--- src/rtl/uart_tx.sv ---
// -----------------------------------------------------------------------------
// uart_tx
//   Serial transmitter that sends one frame per accepted request. A frame is a
//   start bit, then DATA_BITS data bits LSB first, then a stop bit. The line
//   polarity is inverted for an external inverting driver: idle 0, start 1,
//   data bits complemented, stop 0.
//
//   All state runs on ref_clk. bit_clk is a slower square wave that is
//   synchronous to ref_clk; one bit_clk period is one bit time. Its rising
//   edge is detected in the ref_clk domain, so out and busy change exactly one
//   ref_clk after each bit_clk rising edge.
//
// Parameters
//   DATA_BITS  data bits per frame (width of in)
//
// Ports
//   ref_clk  in   1          system clock, all state on the rising edge
//   reset    in   1          asynchronous, active-high reset (aborts a frame)
//   bit_clk  in   1          bit-rate square wave, rising edge = bit boundary
//   send     in   1          level request, sampled only while busy=0
//   in       in   DATA_BITS  byte to send, captured on acceptance
//   busy     out  1          high from acceptance until the frame ends
//   out      out  1          serial line, inverted polarity (idle 0)
//
// Build option
//   UART_TX_PARITY_EN  when defined, an even-parity bit follows the last data
//                      bit, transmitted inverted like the data (out = ~^data).
//                      Undefined by default: frame is DATA_BITS+2 bits.
// -----------------------------------------------------------------------------
`timescale 1ns/1ps

module uart_tx #(
    parameter int DATA_BITS = 8
) (
    input  logic                 ref_clk,
    input  logic                 reset,
    input  logic                 bit_clk,
    input  logic                 send,
    input  logic [DATA_BITS-1:0] in,
    output logic                 busy,
    output logic                 out
);

`ifdef UART_TX_PARITY_EN
    localparam int FRAME_BITS = DATA_BITS + 3;
`else
    localparam int FRAME_BITS = DATA_BITS + 2;
`endif
    // Counts bits launched in the current frame, up to FRAME_BITS.
    localparam int CNT_W = $clog2(FRAME_BITS + 1);

    typedef enum logic [2:0] {
        IDLE,
        WAIT,
        DATA,
        PARITY,
        STOP
    } state_t;

    state_t               state, state_next;
    logic [CNT_W-1:0]     cnt, cnt_next;
    logic [DATA_BITS-1:0] shreg, shreg_next;
    logic                 out_next, busy_next;
    logic                 bit_clk_q;
    logic                 bit_tick;
`ifdef UART_TX_PARITY_EN
    logic                 par, par_next;
`endif

    // One-cycle pulse in the ref_clk cycle following a bit_clk rising edge.
    assign bit_tick = bit_clk & ~bit_clk_q;

    // NOTE: sequential state uses non-blocking assignments only, so every
    // register samples the values from before this edge regardless of order.
    always_ff @(posedge ref_clk or posedge reset) begin
        if (reset) begin
            // NOTE: the shift register is reset too; it is a handful of flops,
            // and a defined value keeps the datapath X-free after reset.
            state     <= IDLE;
            cnt       <= '0;
            shreg     <= '0;
            out       <= 1'b0;
            busy      <= 1'b0;
            bit_clk_q <= 1'b0;
`ifdef UART_TX_PARITY_EN
            par       <= 1'b0;
`endif
        end else begin
            state     <= state_next;
            cnt       <= cnt_next;
            shreg     <= shreg_next;
            out       <= out_next;
            busy      <= busy_next;
            bit_clk_q <= bit_clk;
`ifdef UART_TX_PARITY_EN
            par       <= par_next;
`endif
        end
    end

    always_comb begin
        // NOTE: every output of this block gets a default first, so no path
        // through the case below can leave a value unassigned (no latches).
        state_next = state;
        cnt_next   = cnt;
        shreg_next = shreg;
        out_next   = out;
        busy_next  = busy;
`ifdef UART_TX_PARITY_EN
        par_next   = par;
`endif

        case (state)
            IDLE: begin
                out_next  = 1'b0;
                busy_next = 1'b0;
                if (send) begin
                    shreg_next = in;
                    cnt_next   = '0;
                    busy_next  = 1'b1;
                    state_next = WAIT;
`ifdef UART_TX_PARITY_EN
                    par_next   = ^in;
`endif
                end
            end

            // Start bit is launched on a tick so it always spans a full bit.
            WAIT: begin
                if (bit_tick) begin
                    out_next   = 1'b1;
                    cnt_next   = CNT_W'(1);
                    state_next = DATA;
                end
            end

            // cnt holds the number of bits already launched, so the tick
            // seen with cnt == DATA_BITS launches the last data bit.
            DATA: begin
                if (bit_tick) begin
                    out_next   = ~shreg[0];
                    shreg_next = shreg >> 1;
                    cnt_next   = cnt + CNT_W'(1);
                    if (cnt == CNT_W'(DATA_BITS)) begin
`ifdef UART_TX_PARITY_EN
                        state_next = PARITY;
`else
                        state_next = STOP;
`endif
                    end
                end
            end

`ifdef UART_TX_PARITY_EN
            PARITY: begin
                if (bit_tick) begin
                    out_next   = ~par;
                    cnt_next   = cnt + CNT_W'(1);
                    state_next = STOP;
                end
            end
`endif

            // First tick launches the stop bit; the next tick ends the frame,
            // so busy only drops once the stop bit has lasted a full period.
            STOP: begin
                if (bit_tick) begin
                    out_next = 1'b0;
                    if (cnt == CNT_W'(FRAME_BITS - 1)) begin
                        cnt_next = cnt + CNT_W'(1);
                    end else begin
                        busy_next  = 1'b0;
                        state_next = IDLE;
                    end
                end
            end

            default: begin
                out_next   = 1'b0;
                busy_next  = 1'b0;
                state_next = IDLE;
            end
        endcase
    end

endmodule

--- config.mk ---
export PLATFORM = asap7
export DESIGN_NAME = uart_tx
export DESIGN_NICKNAME = d
export VERILOG_FILES = /design/src/rtl/uart_tx.sv
export SDC_FILE = /design/constraint.sdc
export NUM_CORES = 1
export LEC_CHECK = 0
export ABC_AREA = 1
export BUFFER_PORTS_ARGS = -buffer_cell BUFx2_ASAP7_75t_R
export CORE_MARGIN = 0.75
export CORE_UTILIZATION = 52
export CORNER = BC
export DETAILED_ROUTE_END_ITERATION = 8
export GPL_TIMING_DRIVEN = 0
export PLACE_DENSITY_LB_ADDON = 0.15
export SLEW_MARGIN = 20
export SYNTH_ARGS = -nofsm -noshare
export SYNTH_HDL_FRONTEND = slang
export SYNTH_SLANG_ARGS = --single-unit
--- constraint.sdc ---
# times in ps, capacitances in fF
create_clock -name ref_clk -period 220 [get_ports ref_clk]
set_input_delay 44 -clock ref_clk [delete_from_list [all_inputs] [get_ports ref_clk]]
set_output_delay 44 -clock ref_clk [all_outputs]
set_load 0.5 [all_outputs]
==> results.md, run 1 <==
| Group | Metric | Value |
| --- | --- | --- |
| floorplanning | Core Footprint | 36.2 µm² |
| cells and area | Antenna fix cells | 0 |
| pwr | VDD IR-drop max | 10400 µV |
| cts | TritonCTS clock tree | built |
| floorplanning | Die Span X | 7.62 µm |
| worst setup path | Critical path type | flop to flop |
| floorplanning | Count of standard-cell rows | 22 |
| cells and area | Area added between synthesis and finish | 17.3% |
| cts | Master cell of the clock root buffer | BUFx2_ASAP7_75t_R |
| global route | Via count of the first global-routing pass | 1285 |
| run | Count of maximum capacitance violations | 0 |
| cells and area | Final nets | 193 |
| routing | Vias per Instance | 5.78 |
| pwr | Comb power frac | 67.8% |
| timing | Final worst-path cycle share | 81.9% |
| cts | Skew-Pair Late Insertion Delay | 33 ps |
| pwr | Sequential group share of total power | 23.9% |
| timing | Count of endpoints failing hold in the final timing report | 0 |
| run status | Status | completed |
| yosys | Mean cell area of the mapped netlist | 0.134 µm² |
| placed design | Standard cell area after detailed placement | 22.5 µm² |
| yosys | Cells taking the most area after synthesis | DFFASRHQNx1_ASAP7_75t_R, OAI21x1_ASAP7_75t_R, AO21x1_ASAP7_75t_R |
| yosys | Synth top area share | 35.0% |
| routing | Total iterations of the first detailed-routing run | 2 |
| pwr | Reported leakage power | 11.8 nW |
| min path | Class of the worst hold path | input pin to flop |
| placed design | Port Buffer Count | 13 |
| routing | Vias after detailed routing | 1294 |
| routing | 1st-iter DRT viols | 10 |
| pwr | Power density cells | 41100 mW/mm² |
| floorplanning | Die ar. | 58.1 µm² |
| routing | DR WL/cell | 1.34 µm |
| worst setup path | Endpoint type of the worst setup path | flop |
| pwr | Power spent charging and discharging nets | 0.000464 W |
| yosys | Total of warnings raised by yosys | 1 |
| pwr | Power Internal | 0.000476 W |
| pwr | Clk pwr share | 8.3% |
| cells and area | Non-filler cells, final | 224 |
| cts | Number of buffers between clock root and the deepest sink | 2 |
| routing | DRC errors left | 0 |
| timing | Final clock skew | 2.20 ps |
| floorplanning | Initial standard-cell utilization of the core | 53.8% |
| cells and area | Final design area excluding fillers | 22.9 µm² |
| global route | Maximum number of pins on one net before global-route repair | 19 |
| global route | Total grt overflow | 0 |
| floorplanning | Number of primary I/O pins | 14 |
| timing | Relative slew slack | 65.1% |
| placed design | Total instance count after detailed placement | 220 |
| cts | Hold bufs inserted after CTS | 0 |
| worst setup path | Req. time, crit path | 241 ps |
| yosys | Yosys top cell by area | DFFASRHQNx1_ASAP7_75t_R |
| placed design | Final weighted congestion in routability-driven placement | 0.492 |
| floorplanning | Die Height | 7.62 µm |
| yosys | Yosys reg bits | 18 |
| routing | Routed length on M4 | 20 µm |
| global route | Wire length of the first global-routing pass | 528 µm |
| timing | Unrepaired setup endpoints after global routing | no |
| routing | Overall routed net length | 300 µm |
| global route | Overall Global Routing Usage | 7.08% |
| placed design | Setup WS pre-CTS | 34.8 ps |
| worst setup path | Worst endpoint data arrival time | 201 ps |
| worst setup path | Kind of start point of the critical path | flop |
| timing | Number of max-slew violations in the final report | 0 |
| cells and area | Share of final-layout standard cells stronger than drive strength 1 | 22.2% |
| cts | CTS H-tree lvls | 1 |
| cells and area | Filler cell count | 213 |
| cts | Sinks on Clock Net | 18 |
| timing | Least-Margin Pin Slew | 112 ps |
| timing | Highest clock rate | 5.55 GHz |
| cts | Quantity of gates resized following cts | 0 |
| timing | Setup-failing EPs final | 0 |
| yosys | Post-synthesis instance total | 146 |
| yosys | Yosys cell types | 22 |
| yosys | Sequential share of the synthesized area | 35.0% |
| routing | Wire length on M3 | 147 µm |
| timing | Fin crit period | 180 ps |
| timing | Final setup TNS | 0 ps |
| yosys | Total standard cell area after synthesis | 19.5 µm² |
| worst setup path | Crit path max fanout | 10 |
| pwr | Switching share of total power | 49.3% |
| routing | Routed Antenna Nets | 0 |
| cts | Post-CTS setup repair buffer count | 0 |
| cts | Worst-path clk slew | 23 ps |
| timing | Minimum setup slack in the final design | 39.7 ps |
| placed design | Detailed Place HPWL | 245 µm |
| routing | Wire length on M2 | 122 µm |
| cts | Total CTS buffers | 3 |
-- through the flow --
stage          util (%)  power, W  hold slack [ps]
2_1_floorplan         -  0.000808             34.0
3_3_place_gp       62.0  0.000857             38.0
3_5_place_dp       62.0  0.000868             38.1
4_1_cts            63.1  0.000945             7.30
5_1_grt            63.1  0.000982             6.10
6_report           63.1  0.000941             7.75
-- worst max-delay path, cell delays in order (launching register included) --
cell,delay [ps]
DFFASRHQNx1_ASAP7_75t_R,46
BUFx6f_ASAP7_75t_R,19
NAND2x2_ASAP7_75t_R,12
NOR2x2_ASAP7_75t_R,10
NAND2x1_ASAP7_75t_R,14
AND2x4_ASAP7_75t_R,19
BUFx12f_ASAP7_75t_R,14
NAND2x2_ASAP7_75t_R,16
OAI21x1_ASAP7_75t_R,14
-- registers in the layout (all words and copies together) (netlist names) --
register and cells:
state 3, bit_clk_q 1, busy 1, cnt 4, shreg 8, out 1
-- cell usage after synthesis, drive strengths merged --
master / n
INV: 17
TIEHI: 1
BUF: 6
NOR3: 2
AND4: 1
NAND2: 24
AO21: 22
MAJ: 1
OR4: 1
DFFASRHQN: 18
AND2: 5
OA21: 1
NAND3: 7
NOR2: 21
AOI21: 2
OAI21: 17
-- logic make-up (layout without fill, tap and decap cells) --
family | Yosys count | after routing | synth area share (%)
other | 1 | 18 | 0.224
adder cells (fa/ha/maj) | 1 | 1 | 0.673
AO/OA/AOI/OAI | 42 | 42 | 21.8
flip-flops | 18 | 18 | 35.0
AND/OR/NAND/NOR | 61 | 61 | 33.6
buffers and inverters | 23 | 40 | 8.75
-- worst paths after layout --
kind                                       from                   end  slack, ps  cells past startpoint
min reg2reg                     out$_DFFE_PP0P_       out$_DFFE_PP0P_         38                      1
max reg2reg                state[0]$_DFFE_PP0P_  shreg[6]$_DFFE_PP0P_         40                      8
max                        state[0]$_DFFE_PP0P_  shreg[6]$_DFFE_PP0P_         40                      8
max in group asynchronous                 reset  state[2]$_DFFE_PP0P_        166                      2
min in group asynchronous                 reset  shreg[6]$_DFFE_PP0P_         34                      2
min                                     bit_clk   bit_clk_q$_DFF_PP0_          8                      1
-- placed cells by master, fill, tap and decap left out, drive strengths merged --
cell type and count:
AND2 5, AND4 1, AO21 22, AOI21 2, BUF 23, DFFASRHQN 18
INV 17, MAJ 1, NAND2 24, NAND3 7, NOR2 21, NOR3 2
OA21 1, OAI21 17, OR4 1, TIEHI 18
-- routing by layer --
metal / vias to the layer above / global-route usage [%] / share of wire, %
M1: 519 / - / -
M4: 11 / 1.58 / 6.7
M3: 52 / 14.2 / 49
M2: 712 / 16.9 / 41
M6: 0 / 0 / 0
M7: - / 0 / 0
M5: 0 / 1.75 / 3.0
-- final cells by class --
class,instances,area [µm²],share of cell area (%)
Inverter,17,0.773,3.38
Buffer,6,0.933,4.08
Clock buffer,4,0.394,1.72
Tap cell,44,1.28,5.61
Multi-Input combinational cell,104,10.9,47.8
Tie cell,18,0.787,3.44
Sequential cell,18,6.82,29.8
Timing Repair Buffer,13,0.948,4.15
-- power by group through the flow --
stage / Combinational (W) / Clock [W] / Sequential (W)
2_1_floorplan: 0.000583 / 0 / 0.000225
3_3_place_gp: 0.000629 / 0 / 0.000228
3_5_place_dp: 0.000640 / 0 / 0.000229
4_1_cts: 0.000641 / 0.0000795 / 0.000225
5_1_grt: 0.000671 / 0.0000826 / 0.000229
6_report: 0.000638 / 0.0000779 / 0.000225
No activity file was read; power rests on OpenSTA's default activity.
==> run 2, diff against run 1 <==
ABC_AREA = 0   (was 1)
clock period = 160 ps   (was 220 ps; I/O delays follow)
==> run 2 against run 1 <==
- the run now ends with setup timing unresolved
- register-to-register slack worse by 53 ps
- global-route usage up 0.77 points
- sequential power up 33%
- clock-buffer cell count down 1
==> results.md, run 2 <==
| Group | Metric | Value | vs previous |
| --- | --- | --- | --- |
| pwr | VDD IR-drop max | 24500 µV | was 10400 µV |
| worst setup path | Critical-path cell list | BUFx6f > NAND2x2 > OA211x2 > AO21x2 > OR3x1 > AO32x1 | was BUFx6f > NAND2x2 > NOR2x2 > NAND2x1 > AND2x4 > BUFx12f > NAND2x2 > OAI21x1 |
| worst setup path | Beginning of the worst register-to-register path | state[1]$_DFFE_PP0P_ | was state[0]$_DFFE_PP0P_ |
| routing | DRC errors left | 0 | unchanged |
| worst setup path | Critical path type | flop to flop | unchanged |
| pwr | Reported leakage power | 12.2 nW | was 11.8 nW |
| floorplanning | Die Height | 7.12 µm | was 7.62 µm |
| pwr | Power spent charging and discharging nets | 0.000382 W | was 0.000464 W |
| cts | TritonCTS clock tree | built | unchanged |
| worst setup path | Gate family responsible for the most delay along the worst path | compound AO/OA/AOI/OAI gates | was simple AND/OR/NAND/NOR gates |
| pwr | Power density cells | 45700 mW/mm² | was 41100 mW/mm² |
| min path | Hold Path Cell Cnt | 2 | was 1 |
| min path | Startpoint of the most critical hold path | bit_clk | unchanged |
| cells and area | Most frequent cells in the layout | DFFASRHQNx1_ASAP7_75t_R, TIEHIx1_ASAP7_75t_R, BUFx2_ASAP7_75t_R | was AO21x1_ASAP7_75t_R, NAND2x1_ASAP7_75t_R, DFFASRHQNx1_ASAP7_75t_R, TIEHIx1_ASAP7_75t_R |
| timing | Number of max-slew violations in the final report | 0 | unchanged |
| cells and area | Share of final-layout standard cells stronger than drive strength 1 | 42.3% | was 22.2% |
| cells and area | Final nets | 177 | was 193 |
| worst setup path | Worst endpoint data arrival time | 203 ps | was 201 ps |
| yosys | Yosys cell types | 27 | was 22 |
| routing | Overall routed net length | 300 µm | unchanged |
| yosys | Leading cell types by count after synthesis | DFFASRHQNx1_ASAP7_75t_R, NAND2x1_ASAP7_75t_R, INVx1_ASAP7_75t_R | was AO21x1_ASAP7_75t_R, NAND2x1_ASAP7_75t_R, DFFASRHQNx1_ASAP7_75t_R |
| yosys | Yosys top cell by area | DFFASRHQNx1_ASAP7_75t_R | unchanged |
| placed design | Standard cell area after detailed placement | 19.6 µm² | was 22.5 µm² |
| cts | Skew-Pair Late Insertion Delay | 33 ps | about the same |
| global route | Via count of the first global-routing pass | 1203 | was 1285 |
| yosys | Prevailing post-synth register cell | DFFASRHQNx1_ASAP7_75t_R | unchanged |
| worst setup path | Buffering stage count on the worst path with inverters included | 1 | was 2 |
| min path | Class of the worst hold path | input pin to flop | unchanged |
| cts | Master cell of the clock root buffer | BUFx2_ASAP7_75t_R | unchanged |
| cells and area | Utilization after layout | 70.1% | was 63.1% |
| timing | Final worst-path cycle share | 108% | was 81.9% |
| timing | Final setup TNS | -81.3 ps | was 0 ps |
| routing | Vias after detailed routing | 1262 | was 1294 |
| worst setup path | Setup slack of the worst register-to-register path | -13 ps | was 40 ps |
| cts | CTS H-tree lvls | 1 | unchanged |
| timing | Minimum setup slack in the final design | -13.0 ps | was 39.7 ps |
| cts | Sinks on Clock Net | 18 | unchanged |
| floorplanning | Die ar. | 50.7 µm² | was 58.1 µm² |
| yosys | Cells taking the most area after synthesis | DFFASRHQNx1_ASAP7_75t_R, OA211x2_ASAP7_75t_R, NAND2x1_ASAP7_75t_R | was DFFASRHQNx1_ASAP7_75t_R, OAI21x1_ASAP7_75t_R, AO21x1_ASAP7_75t_R |
| cells and area | Area added between synthesis and finish | 28.1% | was 17.3% |
| cells and area | Filler cell count | 157 | was 213 |
| yosys | Fraction of synthesis flops using an asynchronous set or reset pin | 100% | unchanged |
| routing | Routed Antenna Nets | 0 | unchanged |
| yosys | Most frequent cell after synthesis | DFFASRHQNx1_ASAP7_75t_R | was AO21x1_ASAP7_75t_R |
| worst setup path | Kind of start point of the critical path | flop | unchanged |
| placed design | Final weighted congestion in routability-driven placement | 0.483 | was 0.492 |
| worst setup path | Crit path max fanout | 6 | was 10 |
| yosys | Post-synthesis instance total | 119 | was 146 |
| routing | 1st-iter DRT viols | 31 | was 10 |
| pwr | Clk pwr share | 7.9% | was 8.3% |
| run status | Failing checks | setup timing |  |
| routing | DR WL/cell | 1.48 µm | was 1.34 µm |
| placed design | Port Buffer Count | 13 | unchanged |
| pwr | Sequential group share of total power | 31.1% | was 23.9% |
| cells and area | Final design area excluding fillers | 21.1 µm² | was 22.9 µm² |
| cts | Worst-path clk slew | 22 ps | was 23 ps |
| yosys | Sequential share of the synthesized area | 41.5% | was 35.0% |
| run | Count of maximum capacitance violations | 0 | unchanged |
| floorplanning | Number of primary I/O pins | 14 | unchanged |
| timing | Count of endpoints failing hold in the final timing report | 0 | unchanged |
| min path | Worst hold path endpoint | bit_clk_q$_DFF_PP0_ | unchanged |
| global route | Overall Global Routing Usage | 7.85% | was 7.08% |
| worst setup path | Req. time, crit path | 190 ps | was 241 ps |
| placed design | Total instance count after detailed placement | 189 | was 220 |
| timing | Unrepaired setup endpoints after global routing | yes | was no |
| floorplanning | Initial standard-cell utilization of the core | 54.7% | was 53.8% |
| pwr | Power Internal | 0.000580 W | was 0.000476 W |
| placed design | Setup WS pre-CTS | -17.4 ps | was 34.8 ps |
| floorplanning | Count of standard-cell rows | 20 | was 22 |
| yosys | Total of warnings raised by yosys | 1 | unchanged |
| cells and area | Non-filler cells, final | 203 | was 224 |
| cts | Total CTS buffers | 3 | unchanged |
| cells and area | Registers with the most flip-flops | shreg (8), cnt (4), state (3) | unchanged |
| routing | Total iterations of the first detailed-routing run | 2 | unchanged |
| routing | Vias per Instance | 6.22 | was 5.78 |
| worst setup path | Largest incremental delay on the critical path | 45 ps | was 46 ps |
| worst setup path | Cell with the biggest individual delay on the critical path | DFFASRHQNx1_ASAP7_75t_R | unchanged |
| timing | Relative slew slack | 65.5% | was 65.1% |
| yosys | Total standard cell area after synthesis | 16.4 µm² | was 19.5 µm² |
| timing | Final clock skew | 2.79 ps | was 2.20 ps |
| worst setup path | Depth of the most critical reg-to-reg path | 6 | was 8 |
| placed design | Detailed Place HPWL | 214 µm | was 245 µm |
| timing | Highest clock rate | 5.78 GHz | was 5.55 GHz |
| global route | Wire length of the first global-routing pass | 505 µm | was 528 µm |
| yosys | Yosys reg bits | 18 | unchanged |
| yosys | Mean cell area of the mapped netlist | 0.138 µm² | was 0.134 µm² |
| floorplanning | Core Footprint | 30.0 µm² | was 36.2 µm² |
| timing | Setup-failing EPs final | 13 | was 0 |
| timing | Fin crit period | 173 ps | was 180 ps |
| global route | Maximum number of pins on one net before global-route repair | 19 | unchanged |
| cts | Number of buffers between clock root and the deepest sink | 2 | unchanged |
| worst setup path | End of the worst register-to-register path | cnt[3]$_DFFE_PP0P_ | was shreg[6]$_DFFE_PP0P_ |
| pwr | Switching share of total power | 39.7% | was 49.3% |
| floorplanning | Die Span X | 7.12 µm | was 7.62 µm |
| cells and area | Max reg flops | 8 | unchanged |
| global route | Total grt overflow | 0 | unchanged |
| cells and area | Antenna fix cells | 0 | unchanged |
| timing | Least-Margin Pin Slew | 111 ps | was 112 ps |
| cells and area | Biggest register | shreg | unchanged |
| worst setup path | Endpoint type of the worst setup path | flop | unchanged |
| run status | Status | complete, but fails checks | was completed |
| yosys | Synth top area share | 41.5% | was 35.0% |
| pwr | Comb power frac | 61.0% | was 67.8% |
## run 2: changes by cell type in the layout (fill, tap and decap cells not counted), sizes merged, moves of 6 or more
cell   before  now
NAND3       7    0
BUF        23   33
NAND2      24   15
AND3        0    6
AO21       22    5
OAI21      17    0
OA211       0   10
NOR2       21    4
## run 2: final cells by class
class	count	area, µm²	area share [%]
clock buffer	3	0.219	1.04
sequential	18	6.82	32.4
inverter	13	0.612	2.91
tie	18	0.787	3.74
buffer	5	0.904	4.29
timing repair buffer	25	1.98	9.42
tap	40	1.17	5.54
multi-input combinational	81	8.56	40.7
## run 2: kinds of logic after synthesis
family          share of synthesized area (%)
compound gates                           22.4
xor+xnor                                0.976
buf+inv                                  8.25
flops                                    41.5
other cells                             0.266
simple gates                             26.5
## run 2: power by group through the flow
stage | Sequential [W] | Combinational [W] | Clock [W]
final | 0.000299 | 0.000586 | 0.0000761
after global routing | 0.000303 | 0.000612 | 0.0000816
after CTS | 0.000298 | 0.000542 | 0.0000774
after detailed placement | 0.000317 | 0.000500 | 0
after global placement | 0.000315 | 0.000493 | 0
after floorplan | 0.000309 | 0.000449 | 0
## run 2: metrics by stage
stage | hold slack (ps) | total power (W)
6_report | 10.8 | 0.000961
3_5_place_dp | 36.9 | 0.000818
2_1_floorplan | 22.0 | 0.000758
4_1_cts | 10.5 | 0.000917
5_1_grt | 9.23 | 0.000996
3_3_place_gp | 36.4 | 0.000809
## run 2: worst max path at each step
stage / cells past startpoint / slack [ps] / start / end
2_1_floorplan: 5 / -9 / state[0]$_DFFE_PP0P_ / cnt[1]$_DFFE_PP0P_
3_3_place_gp: 5 / -17 / state[0]$_DFFE_PP0P_ / cnt[1]$_DFFE_PP0P_
3_5_place_dp: 5 / -17 / state[0]$_DFFE_PP0P_ / cnt[1]$_DFFE_PP0P_
4_1_cts: 5 / -11 / state[0]$_DFFE_PP0P_ / cnt[1]$_DFFE_PP0P_
5_1_grt: 6 / -17 / state[0]$_DFFE_PP0P_ / cnt[1]$_DFFE_PP0P_
6_report: 6 / -13 / state[1]$_DFFE_PP0P_ / cnt[3]$_DFFE_PP0P_
## run 2: per-layer routing
layer,vias to the layer above,wire (µm),global-route usage [%]
M7,-,0,0
M6,0,0,0
M5,0,9,2.78
M4,13,24,1.43
M3,84,155,16.0
M2,678,111,18.0
M1,487,-,-
## run 2: repair_timing
item                       4_1_cts  5_1_grt
setup buffers                    4        7
hold buffers                     1        0
resized for setup                2        4
setup endpoints to repair       14       15
hold endpoints to repair         1        0
pin swaps                        1       14
==> run 3, diff against run 2 <==
CORE_UTILIZATION = 44   (was 52)
==> run 3 against run 2 <==
- the flow still finishes with violations (setup timing)
- clock skew shrank 0.84 ps
- register-to-register slack is essentially flat
- clock-buffer cell count is the same
- fmax grew 0.12%
- sequential share of layout area shrank 0.96 points
- critical path depth is the same
- highest routed layer unchanged
==> results.md, run 3 (synthesis results as in run 2) <==
| Group | Metric | Value | vs previous |
| --- | --- | --- | --- |
| pwr | VDD IR-drop max | 11000 µV | was 24500 µV |
| cells and area | Share of final-layout standard cells stronger than drive strength 1 | 44.2% | was 42.3% |
| routing | Vias after detailed routing | 1252 | was 1262 |
| cells and area | Biggest register | shreg | unchanged |
| timing | Unrepaired setup endpoints after global routing | yes | unchanged |
| routing | Overall routed net length | 309 µm | was 300 µm |
| routing | Total iterations of the first detailed-routing run | 3 | was 2 |
| worst setup path | Crit path max fanout | 5 | was 6 |
| min path | Hold Path Cell Cnt | 2 | unchanged |
| worst setup path | Worst endpoint data arrival time | 204 ps | was 203 ps |
| routing | Vias per Instance | 5.99 | was 6.22 |
| run status | Status | complete, but fails checks | unchanged |
| run status | Failing checks | setup timing | unchanged |
| worst setup path | Gate family responsible for the most delay along the worst path | flip-flops | was compound AO/OA/AOI/OAI gates |
| cells and area | Antenna fix cells | 0 | unchanged |
| cts | Sinks on Clock Net | 18 | unchanged |
| floorplanning | Number of primary I/O pins | 14 | unchanged |
| cts | CTS H-tree lvls | 1 | unchanged |
| timing | Fin crit period | 173 ps | about the same |
| routing | DRC errors left | 0 | unchanged |
| worst setup path | Kind of start point of the critical path | flop | unchanged |
| floorplanning | Die ar. | 57.9 µm² | was 50.7 µm² |
| timing | Number of max-slew violations in the final report | 0 | unchanged |
| global route | Via count of the first global-routing pass | 1173 | was 1203 |
| global route | Maximum number of pins on one net before global-route repair | 19 | unchanged |
| global route | Total grt overflow | 0 | unchanged |
| placed design | Port Buffer Count | 13 | unchanged |
| timing | Highest clock rate | 5.79 GHz | was 5.78 GHz |
| worst setup path | Critical path type | flop to flop | unchanged |
| routing | 1st-iter DRT viols | 34 | was 31 |
| placed design | Detailed Place HPWL | 218 µm | was 214 µm |
| cells and area | Final nets | 179 | was 177 |
| floorplanning | Die Height | 7.61 µm | was 7.12 µm |
| timing | Relative slew slack | 64.5% | was 65.5% |
| global route | Overall Global Routing Usage | 7.03% | was 7.85% |
| timing | Count of endpoints failing hold in the final timing report | 0 | unchanged |
| pwr | Power density cells | 45100 mW/mm² | was 45700 mW/mm² |
| cts | Master cell of the clock root buffer | BUFx2_ASAP7_75t_R | unchanged |
| floorplanning | Die Span X | 7.61 µm | was 7.12 µm |
| worst setup path | Setup slack of the worst register-to-register path | -13 ps | about the same |
| timing | Worst hold slack across all endpoints | 12.2 ps | was 10.8 ps |
| cells and area | Registers with the most flip-flops | shreg (8), cnt (4), state (3) | unchanged |
| worst setup path | Depth of the most critical reg-to-reg path | 6 | unchanged |
| run | Count of maximum capacitance violations | 0 | unchanged |
| timing | Final worst-path cycle share | 108% | about the same |
| worst setup path | Largest incremental delay on the critical path | 53 ps | was 45 ps |
| floorplanning | Initial standard-cell utilization of the core | 45.3% | was 54.7% |
| cells and area | Filler cell count | 204 | was 157 |
| timing | Setup-failing EPs final | 13 | unchanged |
| routing | Routed Antenna Nets | 0 | unchanged |
| placed design | Final weighted congestion in routability-driven placement | 0.483 | unchanged |
| global route | Wire length of the first global-routing pass | 514 µm | was 505 µm |
| worst setup path | Cell depth of the worst setup path | 6 | unchanged |
| worst setup path | Buffering stage count on the worst path with inverters included | 1 | unchanged |
| cells and area | Max reg flops | 8 | unchanged |
| cts | Total CTS buffers | 3 | unchanged |
| floorplanning | Core Footprint | 36.2 µm² | was 30.0 µm² |
| min path | Class of the worst hold path | input pin to flop | unchanged |
| pwr | Reported leakage power | 12.8 nW | was 12.2 nW |
| worst setup path | Cell with the biggest individual delay on the critical path | DFFASRHQNx1_ASAP7_75t_R | unchanged |
| cells and area | Area added between synthesis and finish | 32.0% | was 28.1% |
| floorplanning | Count of standard-cell rows | 22 | was 20 |
| worst setup path | Endpoint type of the worst setup path | flop | unchanged |
| cts | Worst-path clk slew | 21 ps | was 22 ps |
| pwr | Power Internal | 0.000594 W | was 0.000580 W |
| pwr | Power spent charging and discharging nets | 0.000384 W | was 0.000382 W |
| pwr | Switching share of total power | 39.2% | was 39.7% |
| cts | Skew-Pair Late Insertion Delay | 32 ps | was 33 ps |
| cells and area | Most frequent cells in the layout | DFFASRHQNx1_ASAP7_75t_R, TIEHIx1_ASAP7_75t_R, BUFx2_ASAP7_75t_R | unchanged |
| worst setup path | Req. time, crit path | 191 ps | was 190 ps |
| pwr | Clk pwr share | 7.8% | was 7.9% |
| timing | Final clock skew | 1.95 ps | was 2.79 ps |
| pwr | Comb power frac | 61.6% | was 61.0% |
| timing | Least-Margin Pin Slew | 114 ps | was 111 ps |
| timing | Minimum setup slack in the final design | -12.8 ps | was -13.0 ps |
| worst setup path | Critical-path cell list | BUFx3 > NAND2x2 > OR2x2 > OA211x2 > OR3x1 > AO32x1 | was BUFx6f > NAND2x2 > OA211x2 > AO21x2 > OR3x1 > AO32x1 |
| cts | TritonCTS clock tree | built | unchanged |
| pwr | Sequential group share of total power | 30.6% | was 31.1% |
| placed design | Setup WS pre-CTS | -16.0 ps | was -17.4 ps |
| cts | Number of buffers between clock root and the deepest sink | 2 | unchanged |
| routing | DR WL/cell | 1.48 µm | about the same |
## run 3: per-stage QoR
| step | area, µm² | instances | total power [W] | util [%] | setup TNS (ps) |
|---|---|---|---|---|---|
| final | 21.7 | 209 | 0.000978 | 59.9 | -75.9 |
| after global placement | 19.7 | 193 | 0.000811 | 54.4 | -131 |
| after floorplan | 17.5 | 136 | 0.000758 | - | -49.0 |
| after global routing | 21.7 | 209 | 0.00102 | 59.9 | -137 |
| after CTS | 20.8 | 202 | 0.000944 | 57.4 | -90.3 |
| after detailed placement | 19.7 | 193 | 0.000817 | 54.4 | -139 |
## run 3: worst paths after layout
path	from	endpoint
worst min-delay path	bit_clk	bit_clk_q$_DFF_PP0_
worst max register to register	state[0]$_DFFE_PP0P_	cnt[2]$_DFFE_PP0P_
max in group asynchronous	reset	state[0]$_DFFE_PP0P_
min in group asynchronous	reset	shreg[3]$_DFFE_PP0P_
worst max-delay path	state[0]$_DFFE_PP0P_	cnt[2]$_DFFE_PP0P_
worst min register to register	shreg[1]$_DFFE_PP0P_	shreg[1]$_DFFE_PP0P_
## run 3: timing repair
item,in CTS,in global routing
hold buffers,1,0
pin swaps,5,10
hold endpoints to repair,1,0
gates cloned,1,0
setup buffers,5,7
setup endpoints to repair,14,16
resized for setup,6,4
## run 3: power by group through the flow
stage                     combinational [W]  sequential (W)  clock (W)
final                              0.000602        0.000299  0.0000763
after floorplan                    0.000449        0.000309          0
after global placement             0.000495        0.000315          0
after detailed placement           0.000500        0.000318          0
after CTS                          0.000551        0.000314  0.0000795
after global routing               0.000630        0.000304  0.0000842
## run 3: cell type report
class | count | area (µm²) | area share (%)
Inverter | 13 | 0.627 | 2.89
Timing Repair Buffer | 27 | 2.32 | 10.7
Tap cell | 44 | 1.28 | 5.91
Buffer | 5 | 0.904 | 4.17
Tie cell | 18 | 0.787 | 3.63
Clock buffer | 3 | 0.219 | 1.01
Sequential cell | 18 | 6.82 | 31.5
Multi-Input combinational cell | 81 | 8.73 | 40.3
## run 3: routing by layer
metal	global-route usage, %	wire length [µm]
M2	15.6	115
M4	1.79	21
M3	14.6	165
M5	2.28	7
M7	0	0
M6	0	0
